===== config.mk =====
export PLATFORM = ihp-sg13g2
export DESIGN_NAME = intack_sequencer
export DESIGN_NICKNAME = d
export VERILOG_FILES = /design/src/rtl/pic_pkg.sv /design/src/rtl/pic_sync.sv /design/src/rtl/intack_sequencer.sv
export SDC_FILE = /design/constraint.sdc
export NUM_CORES = 1
export LEC_CHECK = 0
export BUFFER_PORTS_ARGS = -buffer_cell sg13g2_buf_2
export CELL_PAD_IN_SITES_DETAIL_PLACEMENT = 2
export CELL_PAD_IN_SITES_GLOBAL_PLACEMENT = 2
export CORE_MARGIN = 25
export CORE_UTILIZATION = 44
export CTS_BUF_LIST = sg13g2_buf_4 sg13g2_buf_8
export DETAILED_ROUTE_END_ITERATION = 7
export GPL_ROUTABILITY_DRIVEN = 0
export PLACE_DENSITY_LB_ADDON = 0.05
export SETUP_SLACK_MARGIN = 0.5
export SLEW_MARGIN = 20
export SYNTH_ARGS = -nofsm -noshare
export SYNTH_HDL_FRONTEND = slang
export SYNTH_HIERARCHICAL = 1
export SYNTH_SLANG_ARGS = --single-unit

===== constraint.sdc =====
create_clock -name clk -period 1.5 [get_ports clk]
set_input_delay 0.15 -clock clk [delete_from_list [all_inputs] [get_ports clk]]
set_output_delay 0.15 -clock clk [all_outputs]
set_load 0.03 [all_outputs]

===== src/rtl/pic_pkg.sv =====
// pic_pkg: shared FSM encoding and protocol constants for the interrupt-acknowledge sequencer
package pic_pkg;
  typedef enum logic [1:0] {IDLE, P_LOW, P_GAP, DONE} state_t;
  localparam logic [7:0] CALL_OPCODE   = 8'hCD;
  localparam logic [1:0] N_PULSES_8086 = 2'd2;
  localparam logic [1:0] N_PULSES_8080 = 2'd3;
  function automatic logic [1:0] last_pulse(input logic m8080);
    return m8080 ? N_PULSES_8080 : N_PULSES_8086;
  endfunction
endpackage


===== src/rtl/pic_sync.sv =====
// pic_sync: N-stage flop synchronizer for asynchronous single-bit inputs
module pic_sync #(
  parameter int STAGES = 2
) (
  input  logic clk,
  input  logic reset_n,
  input  logic d_i,
  output logic q_o
);
  logic [STAGES-1:0] ff_q;
  // shift the input through the synchronizer chain
  always_ff @(posedge clk or negedge reset_n)
    if (!reset_n) ff_q <= '0;
    else ff_q <= {ff_q[STAGES-2:0], d_i};
  assign q_o = ff_q[STAGES-1];
endmodule


===== src/rtl/intack_sequencer.sv =====
// intack_sequencer: drives the 8259A INTA_n pulse train and captures vector bytes; define INTACK_LOCK_EN to add the lock_n output
module intack_sequencer
  import pic_pkg::*;
#(
  parameter int PULSE_LOW_CYCLES = 2,
  parameter int GAP_CYCLES       = 2,
  parameter int INT_SYNC_STAGES  = 2
) (
  input  logic        clk,
  input  logic        reset_n,
  input  logic        INT,
  input  logic        int_enable,
  input  logic        mode_8080,
  input  logic [7:0]  data_bus,
  input  logic        vector_ack,
  output logic        INTA_n,
  output logic        busy,
  output logic        vector_valid,
  output logic [7:0]  vector_out,
  output logic [15:0] call_addr,
`ifdef INTACK_LOCK_EN
  output logic        lock_n,
`endif
  output logic        opcode_err
);
  localparam int CMAX = PULSE_LOW_CYCLES > GAP_CYCLES ? PULSE_LOW_CYCLES : GAP_CYCLES;
  localparam int CW = CMAX > 1 ? $clog2(CMAX) : 1;
  localparam logic [CW-1:0] PL_RLD  = CW'(PULSE_LOW_CYCLES - 1);
  localparam logic [CW-1:0] GAP_RLD = CW'(GAP_CYCLES - 1);
  logic int_s;
  state_t state_q, state_d;
  logic [1:0] idx_q, idx_d;
  logic [CW-1:0] cnt_q, cnt_d;
  logic mode_q, mode_d;
  logic [7:0] b1_q, b1_d, b2_q, b2_d;
  logic inta_q, inta_d, busy_q, busy_d, valid_q, valid_d, err_q, err_d;
  logic [7:0] vec_q, vec_d;
  logic [15:0] call_q, call_d;
`ifdef INTACK_LOCK_EN
  logic lock_q, lock_d;
  assign lock_n = lock_q;
`endif
  pic_sync #(.STAGES(INT_SYNC_STAGES)) u_int_sync (
    .clk    (clk),
    .reset_n(reset_n),
    .d_i    (INT),
    .q_o    (int_s)
  );
  // state and output registers; reset forces INTA_n high immediately
  always_ff @(posedge clk or negedge reset_n)
    if (!reset_n) begin
      state_q <= IDLE;
      idx_q   <= '0;
      cnt_q   <= '0;
      mode_q  <= 1'b0;
      b1_q    <= '0;
      b2_q    <= '0;
      inta_q  <= 1'b1;
      busy_q  <= 1'b0;
      valid_q <= 1'b0;
      err_q   <= 1'b0;
      vec_q   <= '0;
      call_q  <= '0;
`ifdef INTACK_LOCK_EN
      lock_q  <= 1'b1;
`endif
    end else begin
      state_q <= state_d;
      idx_q   <= idx_d;
      cnt_q   <= cnt_d;
      mode_q  <= mode_d;
      b1_q    <= b1_d;
      b2_q    <= b2_d;
      inta_q  <= inta_d;
      busy_q  <= busy_d;
      valid_q <= valid_d;
      err_q   <= err_d;
      vec_q   <= vec_d;
      call_q  <= call_d;
`ifdef INTACK_LOCK_EN
      lock_q  <= lock_d;
`endif
    end
  // pulse sequencing: low phase samples the bus on its final cycle, gap phase spaces the pulses
  always_comb begin
    state_d = state_q;
    idx_d   = idx_q;
    cnt_d   = cnt_q;
    mode_d  = mode_q;
    b1_d    = b1_q;
    b2_d    = b2_q;
    inta_d  = inta_q;
    busy_d  = busy_q;
    valid_d = valid_q;
    err_d   = err_q;
    vec_d   = vec_q;
    call_d  = call_q;
`ifdef INTACK_LOCK_EN
    lock_d  = lock_q;
`endif
    case (state_q)
      IDLE: if (int_s && int_enable) begin
        state_d = P_LOW;
        idx_d   = 2'd1;
        cnt_d   = PL_RLD;
        mode_d  = mode_8080;
        inta_d  = 1'b0;
        busy_d  = 1'b1;
        err_d   = 1'b0;
`ifdef INTACK_LOCK_EN
        lock_d  = 1'b0;
`endif
      end
      P_LOW: if (cnt_q == '0) begin
        b1_d   = idx_q == 2'd1 ? data_bus : b1_q;
        b2_d   = idx_q == 2'd2 ? data_bus : b2_q;
        inta_d = 1'b1;
        if (idx_q == last_pulse(mode_q)) begin
          state_d = DONE;
          valid_d = 1'b1;
          vec_d   = mode_q ? vec_q : data_bus;
          call_d  = mode_q ? {data_bus, b2_q} : call_q;
          err_d   = mode_q ? (b1_q != CALL_OPCODE) : err_q;
`ifdef INTACK_LOCK_EN
          lock_d  = 1'b1;
`endif
        end else begin
          state_d = P_GAP;
          cnt_d   = GAP_RLD;
        end
      end else cnt_d = cnt_q - 1'b1;
      P_GAP: if (cnt_q == '0) begin
        state_d = P_LOW;
        idx_d   = idx_q + 2'd1;
        cnt_d   = PL_RLD;
        inta_d  = 1'b0;
      end else cnt_d = cnt_q - 1'b1;
      DONE: if (vector_ack) begin
        state_d = IDLE;
        valid_d = 1'b0;
        busy_d  = 1'b0;
      end
      default: state_d = IDLE;
    endcase
  end
  assign INTA_n       = inta_q;
  assign busy         = busy_q;
  assign vector_valid = valid_q;
  assign vector_out   = vec_q;
  assign call_addr    = call_q;
  assign opcode_err   = err_q;
endmodule


==> Word level (Yosys, flattened, before mapping) <==
Cells that the tools add are included.
{ "classes": {"addsub": 2, "n_eq_ne": 13, "mux": 27, "bitwise": 2, "n_reduce_logical": 19} }
{ "op_table": {"columns": ["operator", "count"], "rows": [
  ["AND reduction 4 bit", 5],
  ["two-way mux 1 bit", 15],
  ["inequality test 2 bit (second input constant)", 6],
  ["AND reduction 3 bit", 4],
  ["two-way mux 2 bit", 5],
  ["inequality test 8 bit (second input constant)", 1],
  ["case mux 2 bit (4 select lines)", 1],
  ["nonzero test 2 bit", 4],
  ["== test 2 bit (second input constant)", 3],
  ["case mux 1 bit (2 select lines)", 3],
  ["case mux 1 bit (3 select lines)", 2],
  ["AND reduction 5 bit", 1],
  ["== test 2 x 1 -> 1 bit (second input constant)", 2],
  ["case mux 2 bit (2 select lines)", 1],
  ["AND reduction 2 bit", 2],
  ["nonzero test 3 bit", 1],
  ["adder 2 x 1 -> 2 bit (second input constant)", 1],
  ["== test 2 bit", 1],
  ["logical NOT 2 bit", 1],
  ["NOT 1 bit", 2],
  ["logical AND 1 bit", 1],
  ["subtractor 1 bit (second input constant)", 1]
]} }
{ "word_totals": {"ff_bits": 52, "input_bits": 14, "output_inout_bits": 28, "word_cells": 76} }

==> Longest topological paths before layout <==
Gate-level depths: netlist of run 1.
{ "depth": {"depth_word": 5, "depth_mapped": 5, "depth_no_buf": 3} }

==> Modules after synthesis <==
Netlist of run 1, hierarchy kept.
{ "modules_own_cells": {"columns": ["module", "n_inst", "cells_each", "area_per_inst_um2", "seq_area_each_um2"], "rows": [
  ["intack_sequencer", 1, 156, 3808.3, 2449.4],
  ["pic_sync", 1, 2, 98.0, 98.0]
]} }

==> Least setup slack after synthesis of run 1 <==
OpenSTA, ideal clock, no wires.
{ "synth_timing": {"path_kind": "reg-to-reg", "start": "register state_q[1]", "end": "register call_q[10], in the netlist call_addr[10]", "setup_ns": 0.119, "arrival_time_ns": 0.786, "required_time_ns": 1.381, "slack_ns": 0.594, "path_stages_with_launch": 6, "path_buffers": 2, "period_less_slack_ns": 0.906, "path_cell_list": "dfrbpq_1 > nor2_2 > nand4_1 > buf_4 > buf_8 > mux2_1"} }
{ "synth_between": {"elab_chain_cells": 2} }
{ "synth_lines": {"columns": ["item", "line", "text"], "rows": [
  ["start, declared", "intack_sequencer.sv:31", "state_t state_q, state_d;"],
  ["start signal, assigned", "intack_sequencer.sv:68", "state_q <= state_d;"],
  ["== test 2 x 1 -> 1 bit", "intack_sequencer.sv:101", "case (state_q)"],
  ["AND reduction 4 bit (no source line)", null, null],
  ["end signal, assigned", "intack_sequencer.sv:79", "call_q <= call_d;"],
  ["end, declared", "intack_sequencer.sv:38", "logic [15:0] call_q, call_d;"]
]} }
Every way passes these cells.
A chain may end at the register's enable or synchronous reset.

==> Worst setup path in the final report of run 1 <==
{ "layout_timing": {"start": "register cnt_q", "end": "register call_q[7], in the netlist call_addr[7]"} }
{ "layout_between": {"elab_chain_cells": 2} }
{ "layout_lines": {"columns": ["item", "line", "text"], "rows": [
  ["start, declared", "intack_sequencer.sv:33", "logic [CW-1:0] cnt_q, cnt_d;"],
  ["start signal, assigned", "intack_sequencer.sv:70", "cnt_q <= cnt_d;"],
  ["NOT 1 bit (no source line)", null, null],
  ["AND reduction 4 bit (no source line)", null, null]
]} }
Every way passes these cells.

==> flow_summary.yaml, run 1 <==
clock_network:
  cts_root_buf: "buf_4"
  numCtsBuffers: 9
  tritoncts: "done"
  clk_path_buf_depth: 2
  cts_max_level: 3
  cts.sinks: 52
  worstSkewPairLatency_ps: 230
  cts.clk_slew.worst_paths_ps: 50
logic_synthesis:
  syn_avg_cell_area_sq_um: 24.7
  yosysTopAreaCell: "dfrbpq_1"
  synthTopCellsByArea: "dfrbpq_1, mux2_1, nand4_1"
  ys_seq_area_frac: 0.652
  synthesis.area_sq_um: 3910
  synth-seq-cells: 52
  ys_types: 21
  synth_top_area_frac: 0.652
  synth.net_count: 172
  synthCells: 158
  yosysWarnings: 4
route:
  drc: 0
  wl_per_cell_um: 33.4
  vias: 1392
  wirelength_um: 7570
  dr.pass1.iters: 4
  drt_iter0_markers: 71
  antenna_left: 0
  routed_via_density: 6.13
timing:
  finalSetupTns_ps: 0
  hold_violations: 0
  drv_fanout: 0
  slew_violations: 0
  worst_hold_slack_ps: 120
  grt_setup_unrepaired: "true"
  timing.fmax_ghz: 1.03
  maxSlewHeadroom: 0.915
  period_share: 0.645
  clock_skew_ps: 5.66
  fin_crit_ps: 967
  tightest_slew_ps: 214
  finalSetupViolations: 0
layout:
  regArea_sq_um: 2560
  fillers: 490
  fin_nets: 239
  antenna_cells: 0
  layoutNonFillerInstCount: 227
  multiInputGateArea_sq_um: 1240
  mostFrequentLayoutCell: "buf_2"
  final_cell_mix: "buf_2, dfrbpq_1, mux2_1"
  synthToLayoutAreaGrowth_pct: 16.9
  layout-drive-gt1-share: 0.291
placed_design:
  dpl.hpwl_um: 5990
  place_inst: 209
  io_buffers: 41
floorplanning:
  n_tap_cell: 0
  die_h_um: 144
  die_area_sq_um: 20800
  initial_core_util: 0.460
  core-area_sq_um: 8490
  num_rows: 24
  die_w_um: 144
  io_pins: 42
worst_setup_path:
  critPathTopFamily: "simple AND/OR/NAND/NOR gates"
  path_depth: 5
  crit_buf_inv: 2
  cp_max_fo: 8
  critPathKind: "reg2reg"
  path_cells: "nor2_2 > nand4_1 > buf_2 > buf_8 > mux2_1"
  slowest_delay_ps: 210
  cp-start-kind: "flip-flop"
  ff2ff_path_depth: 5
  cp_slowest_cell: "dfrbpq_2"
  worst_ep_required_time_ps: 1610
  cp-end-kind: "flip-flop"
  arrival_ps: 1080
global_route:
  grt_overflow: 0
  grt_max_degree: 9
  antenna_found_initial: 0
  grt_usage: 0.0524
  first_global_vias: 1660
  grt_pass1_wl_um: 12100
worst_hold_path:
  hold_depth: 2
  min_path_type: "in2reg"
power:
  power_density_nw_per_um2: 1070
  leakagePower_nw: 271
  power.total_mw: 4.87
  ir_drop_mv: 8.94
run:
  maxCapViolations: 0
run_status:
  outcome: "finished clean"
## synth_stat cells, drive strengths merged
cell and count:
a21o 2, a21oi 3, a22oi 4, and2 7, buf 7, dfrbpq 52
inv 7, mux2 43, nand2 4, nand2b 4, nand4 6, nor2 6
nor2b 2, nor3 1, o21ai 6, or2 3, xnor2 1
## per-stage QoR
step           setup WS [ps]  cell area [sq um]   util
2_1_floorplan            594               3910      -
3_3_place_gp             432               4320  0.509
3_5_place_dp             360               4320  0.509
4_1_cts                  499               4530  0.533
5_1_grt                  474               4570  0.538
6_report                 533               4570  0.538
## per-layer routing
layer	GRT usage	routed length, um	share of wire	vias up
Metal1	-	-	-	730
Metal2	0.137	4290	0.57	651
Metal3	0.0774	3190	0.42	11
Metal4	0.00215	97	0.013	0
Metal5	0	0	0	-
## final timing paths
path	from	endpoint	slack (ps)
setup / recovery	cnt_q	call_addr[7]	530
hold reg to reg	u_int_sync/ff_q[0]	u_int_sync/ff_q[1]	200
hold / removal	mode_8080	mode_q	120
min in group asynchronous	reset_n	vector_out[4]	150
setup reg to reg	cnt_q	call_addr[7]	530
max in group asynchronous	reset_n	vector_out[3]	900
## flip-flops by register name, indices dropped and copies added, names as in the netlist
| signal | count |
|---|---|
| b2_q | 8 |
| vector_valid | 1 |
| vector_out | 8 |
| call_addr | 16 |
| mode_q | 1 |
| u_int_sync/ff_q | 2 |
| busy | 1 |
| state_q | 2 |
| INTA_n | 1 |
| b1_q | 8 |
| cnt_q | 1 |
| opcode_err | 1 |
| idx_q | 2 |
## worst reg2reg max path: cells and delay by family (launching register included)
kind | cells | stage delay, ps
multiplexers | 1 | 140
flip-flops | 1 | 210
buffers and inverters | 2 | 220
AND/OR/NAND/NOR | 2 | 280
## cells by family (layout without fill, tap and decap cells)
group / Yosys count / in the layout / share of synthesized area
flops: 52 / 52 / 0.652
compound gates: 15 / 15 / 0.0385
mux: 43 / 43 / 0.200
xor+xnor: 1 / 1 / 0.00372
simple gates: 33 / 33 / 0.0757
buf+inv: 14 / 83 / 0.0302
## timing repair
item	CTS	global route
setup buffers	2	2
hold endpoints to repair	1	0
gates resized for setup	9	8
endpoints found under the setup margin	38	38
hold buffers	1	0
pin swaps	2	3
## power by group
group          internal (mW)  switching [mW]
Combinational          0.650           0.737
Clock                  0.229           0.288
Sequential              2.72           0.248
Total                   3.60            1.27
## layout make-up
cell class	instances	share of cell area
Clock buffer	9	0.0286
Timing Repair Buffer	63	0.127
Sequential cell	52	0.560
Clock inverter	4	0.00477
Inverter	7	0.00834
Multi-Input combinational cell	92	0.272
No activity file was read; power rests on OpenSTA's default activity.
==> run 2, diff against run 1 <==
--- a/config.mk
+++ b/config.mk
@@ -9,7 +9,7 @@
 export CELL_PAD_IN_SITES_DETAIL_PLACEMENT = 2
 export CELL_PAD_IN_SITES_GLOBAL_PLACEMENT = 2
 export CORE_MARGIN = 25
-export CORE_UTILIZATION = 44
+export CORE_UTILIZATION = 41
 export CTS_BUF_LIST = sg13g2_buf_4 sg13g2_buf_8
 export DETAILED_ROUTE_END_ITERATION = 7
 export GPL_ROUTABILITY_DRIVEN = 0
==> constraint.sdc (replaced) <==
create_clock -name clk -period 0.93 [get_ports clk]
set_input_delay 0.093 -clock clk [delete_from_list [all_inputs] [get_ports clk]]
set_output_delay 0.093 -clock clk [all_outputs]
set_load 0.03 [all_outputs]
==> run 2 against run 1 <==
Compared with the run above: clock skew is 0.72 ps higher; non-clock buffer count is 30 higher; final area is 19% higher; setup slack worse by 510 ps; sequential share of layout area is 8.0 points lower; sequential power is 66% higher; worst hold slack worse by 71 ps; clock power is 71% higher; via count is 6.3% higher.
==> flow_summary.yaml, run 2 (synthesized netlist as in run 1, its figures left out) <==
timing:
  slew_violations: 0
  period_share: 0.980
  worst_hold_slack_ps: 49.0
  maxSlewHeadroom: 0.918
  finalSetupTns_ps: 0
  fin_crit_ps: 911
  drv_fanout: 0
  clock_skew_ps: 6.37
  finalSetupViolations: 0
  timing.fmax_ghz: 1.10
  tightest_slew_ps: 205
  grt_setup_unrepaired: "true"
  fin_ws_ps: 19.0
  hold_violations: 0
layout:
  final_cell_mix: "mux2_1, buf_8, dfrbpq_2, buf_1, dfrbpq_1"
  layout-drive-gt1-share: 0.423
  fin_nets: 269
  antenna_cells: 0
  synthToLayoutAreaGrowth_pct: 38.9
  mostFrequentLayoutCell: "mux2_1"
  largest_reg_flops: 16
  layoutNonFillerInstCount: 260
placed_design:
  place_inst: 215
  place_ws_ps: -5.14
  io_buffers: 41
  dpl.hpwl_um: 5930
global_route:
  grt_usage: 0.0536
  antenna_found_initial: 0
  first_global_vias: 1713
  grt_overflow: 0
  grt_pass1_wl_um: 12700
  grt_max_degree: 9
route:
  drt_iter0_markers: 37
  dr.pass1.iters: 4
  wirelength_um: 8210
  routed_via_density: 5.69
  wl_metal4_um: 36
  wl_metal3_um: 3410
  drc: 0
  wirelength_metal2_um: 4760
  wl_per_cell_um: 31.6
  antenna_left: 0
  vias: 1479
power:
  leakagePower_nw: 282
  p_sw_frac: 0.256
  p_clk_frac: 0.096
  intPower_mw: 6.87
  pwr-share-comb: 0.369
  power.total_mw: 9.23
  ir_drop_mv: 12.9
  p_seq_frac: 0.535
  switching_power_mw: 2.36
  power_density_nw_per_um2: 1700
worst_setup_path:
  arrival_ps: 1030
  worst_ep_required_time_ps: 1050
  cp-end-kind: "flip-flop"
  r2r_slack_ps: 20
  critPathKind: "reg2reg"
  cp-start-kind: "flip-flop"
  cp_max_fo: 6
floorplanning:
  io_pins: 42
  die_h_um: 148
  num_rows: 25
  die_w_um: 148
  die_area_sq_um: 21800
  n_tap_cell: 0
  core-area_sq_um: 9160
  initial_core_util: 0.426
clock_network:
  cts.clk_slew.worst_paths_ps: 50
  tritoncts: "done"
  clk_path_buf_depth: 2
  numCtsBuffers: 9
  worstSkewPairLatency_ps: 240
  cts_max_level: 3
  cts_root_buf: "buf_4"
  cts.sinks: 52
worst_hold_path:
  min_path_type: "in2reg"
run_status:
  outcome: "finished clean"
run:
  maxCapViolations: 0
==> run 2: worst max-delay path, cell delays in order, from the launching register on <==
cell and delay, ps:
dfrbpq_2 200, nor2_2 110, nand4_1 140, buf_4 120
buf_8 90, mux2_1 140
==> run 2: worst paths after layout <==
check | end | startpoint | depth (start not counted)
setup / recovery | call_addr[11] | cnt_q | 5
hold / removal | mode_q | mode_8080 | 2
setup reg to reg | call_addr[11] | cnt_q | 5
hold reg to reg | u_int_sync/ff_q[1] | u_int_sync/ff_q[0] | 0
max in group asynchronous | call_addr[12] | reset_n | 2
min in group asynchronous | vector_out[2] | reset_n | 1
==> run 2: routing by layer <==
| metal | vias to the layer above | part of all wire | track usage |
|---|---|---|---|
| Metal1 | 793 | - | - |
| Metal2 | 682 | 0.58 | 0.142 |
| Metal3 | 4 | 0.42 | 0.0795 |
| Metal4 | 0 | 0.0044 | 0 |
| Metal5 | - | 0 | 0 |
==> run 2: repair_timing <==
item | in CTS | in global routing
pin swaps | 7 | 6
resized for setup | 98 | 7
hold buffers | 1 | 0
endpoints found under the hold margin | 1 | 0
endpoints found under the setup margin | 78 | 78
setup buffers | 22 | 6
==> run 2: layout make-up <==
class	count	area, sq um
Clock buffer	9	131
Clock inverter	7	38.1
Fill cell	494	3740
Inverter	7	43.5
Multi-Input combinational cell	92	1270
Sequential cell	52	2600
Timing Repair Buffer	93	1340
==> run 2: stage by stage <==
stage | cell area, sq um | utilization
final | 5430 | 0.592
after global routing | 5430 | 0.592
after CTS | 5350 | 0.583
after detailed placement | 4470 | 0.488
after floorplan | 3990 | -
after global placement | 4470 | 0.488
==> run 2: power groups by stage <==
stage          clock, mW  combinational (mW)  sequential [mW]
6_report           0.885                3.41             4.94
5_1_grt             1.00                3.67             5.02
4_1_cts            0.905                3.30             4.94
3_5_place_dp           0                2.34             4.80
3_3_place_gp           0                2.27             4.75
2_1_floorplan          0                1.18             5.17
==> run 3, diff against run 2 <==
--- a/config.mk
+++ b/config.mk
@@ -8,6 +8,7 @@
 export BUFFER_PORTS_ARGS = -buffer_cell sg13g2_buf_2
 export CELL_PAD_IN_SITES_DETAIL_PLACEMENT = 2
 export CELL_PAD_IN_SITES_GLOBAL_PLACEMENT = 2
+export CORE_ASPECT_RATIO = 1.5
 export CORE_MARGIN = 25
 export CORE_UTILIZATION = 41
 export CTS_BUF_LIST = sg13g2_buf_4 sg13g2_buf_8
==> run 3 against run 2 <==
Compared with the run above: the run now ends with setup timing unresolved; sequential power about the same; first-iteration DRC count grew 81%; sequential cell count did not move; maximum frequency is 2.9% lower; highest routed layer unchanged.
==> flow_summary.yaml, run 3 (synthesized netlist as in run 1, its figures left out) <==
run_status:
  outcome: "finished with violations"
  violations: "setup timing"
worst_setup_path:
  crit_buf_inv: 3
  ff2ff_path_depth: 6
  cp-end-kind: "flip-flop"
  cp-start-kind: "flip-flop"
  cp_slowest_cell: "dfrbpq_2"
  critPathTopFamily: "buffers and inverters"
  worst_ep_required_time_ps: 1030
  cp_max_fo: 5
  r2r_slack_ps: -8
  arrival_ps: 1040
  slowest_delay_ps: 190
  path_depth: 6
  path_cells: "buf_1 > buf_2 > buf_8 > or2_1 > a21o_1 > a22oi_1"
  critPathKind: "reg2reg"
timing:
  fin_ws_ps: -7.88
  slew_violations: 0
  grt_setup_unrepaired: "true"
  drv_fanout: 0
  hold_violations: 0
  timing.fmax_ghz: 1.07
  worst_hold_slack_ps: 50.0
  maxSlewHeadroom: 0.928
  clock_skew_ps: 6.69
  fin_crit_ps: 938
  tightest_slew_ps: 181
  finalSetupViolations: 1
  period_share: 1.01
global_route:
  antenna_found_initial: 0
  grt_overflow: 0
  grt_pass1_wl_um: 13000
  first_global_vias: 1775
  grt_usage: 0.0547
  grt_max_degree: 9
floorplanning:
  initial_core_util: 0.421
  num_rows: 31
  die_h_um: 170
  die_w_um: 130
  core-area_sq_um: 9280
  io_pins: 42
  die_area_sq_um: 22000
  n_tap_cell: 0
placed_design:
  place_inst: 215
  dpl.hpwl_um: 6080
  io_buffers: 41
clock_network:
  tritoncts: "done"
  cts.clk_slew.worst_paths_ps: 50
  clk_path_buf_depth: 2
  cts.sinks: 52
  cts_root_buf: "buf_4"
  numCtsBuffers: 9
  worstSkewPairLatency_ps: 240
  cts_max_level: 3
route:
  drc: 0
  vias: 1563
  dr.pass1.iters: 4
  drt_iter0_markers: 67
  wirelength_um: 8810
  routed_via_density: 5.83
  antenna_left: 0
  wl_per_cell_um: 32.9
layout:
  final_cell_mix: "mux2_1, buf_8, buf_1"
  largest_reg_flops: 16
  layout-drive-gt1-share: 0.429
  antenna_cells: 0
  layoutNonFillerInstCount: 268
  fin_nets: 277
  synthToLayoutAreaGrowth_pct: 43.1
  mostFrequentLayoutCell: "mux2_1"
power:
  p_sw_frac: 0.259
  power_density_nw_per_um2: 1700
  switching_power_mw: 2.45
  ir_drop_mv: 17.4
  p_clk_frac: 0.095
  pwr-share-comb: 0.382
  p_seq_frac: 0.523
  intPower_mw: 7.04
  leakagePower_nw: 282
worst_hold_path:
  min_path_type: "in2reg"
  hold_depth: 2
run:
  maxCapViolations: 0
==> run 3: cell count changes in the layout (fill, tap and decap cells not counted) <==
cell / previous run / this run
buf_8: 35 / 38
dfrbpq_2: 31 / 34
nor2_1: 3 / 4
dfrbpq_1: 21 / 18
buf_2: 19 / 21
buf_4: 16 / 13
nor2_2: 3 / 2
and2_2: 1 / 0
buf_16: 0 / 2
buf_1: 31 / 35
and2_1: 6 / 7
==> run 3: worst paths after layout <==
| kind | startpoint | endpoint |
|---|---|---|
| worst max register to register | cnt_q | cnt_q |
| worst min-delay path | mode_8080 | mode_q |
| min in group asynchronous | reset_n | vector_out[4] |
| max in group asynchronous | reset_n | b1_q[1] |
| worst max-delay path | cnt_q | cnt_q |
| worst min register to register | u_int_sync/ff_q[0] | u_int_sync/ff_q[1] |
==> run 3: layout make-up <==
class	instances	area, sq um
Multi-Input combinational cell	92	1260
Sequential cell	52	2610
Fill cell	492	3690
Clock inverter	7	38.1
Inverter	7	43.5
Timing Repair Buffer	101	1510
Clock buffer	9	131
==> run 3: timing repair <==
item	4_1_cts	5_1_grt
endpoints found under the hold margin	1	0
gates resized for setup	100	14
gates cloned	0	0
setup buffers	25	11
hold buffers	1	0
pin swaps	4	8
setup endpoints to repair	78	78
==> run 3: routing by layer <==
layer	vias to the layer above	share of wire	wire (um)	global-route usage
Metal4	0	0.0020	18	0
Metal5	-	0	0	0
Metal1	810	-	-	-
Metal3	7	0.35	3050	0.0690
Metal2	746	0.65	5750	0.162
==> run 3: through the flow <==
step / setup WS [ps] / setup TNS, ps / util / power, mW / instance area, sq um
2_1_floorplan: 82.2 / 0 / - / 6.35 / 3990
3_3_place_gp: 61.0 / 0 / 0.484 / 7.04 / 4490
3_5_place_dp: 12.5 / 0 / 0.484 / 7.14 / 4490
4_1_cts: 23.9 / 0 / 0.584 / 9.25 / 5420
5_1_grt: -55.4 / -718 / 0.602 / 9.92 / 5590
6_report: -7.88 / -7.88 / 0.602 / 9.49 / 5590
==> run 3: power groups by stage <==
stage	Clock [mW]	Sequential (mW)	Combinational (mW)
3_5_place_dp	0	4.80	2.34
4_1_cts	0.906	4.95	3.40
3_3_place_gp	0	4.76	2.28
2_1_floorplan	0	5.17	1.18
6_report	0.897	4.97	3.63
5_1_grt	1.00	5.05	3.87
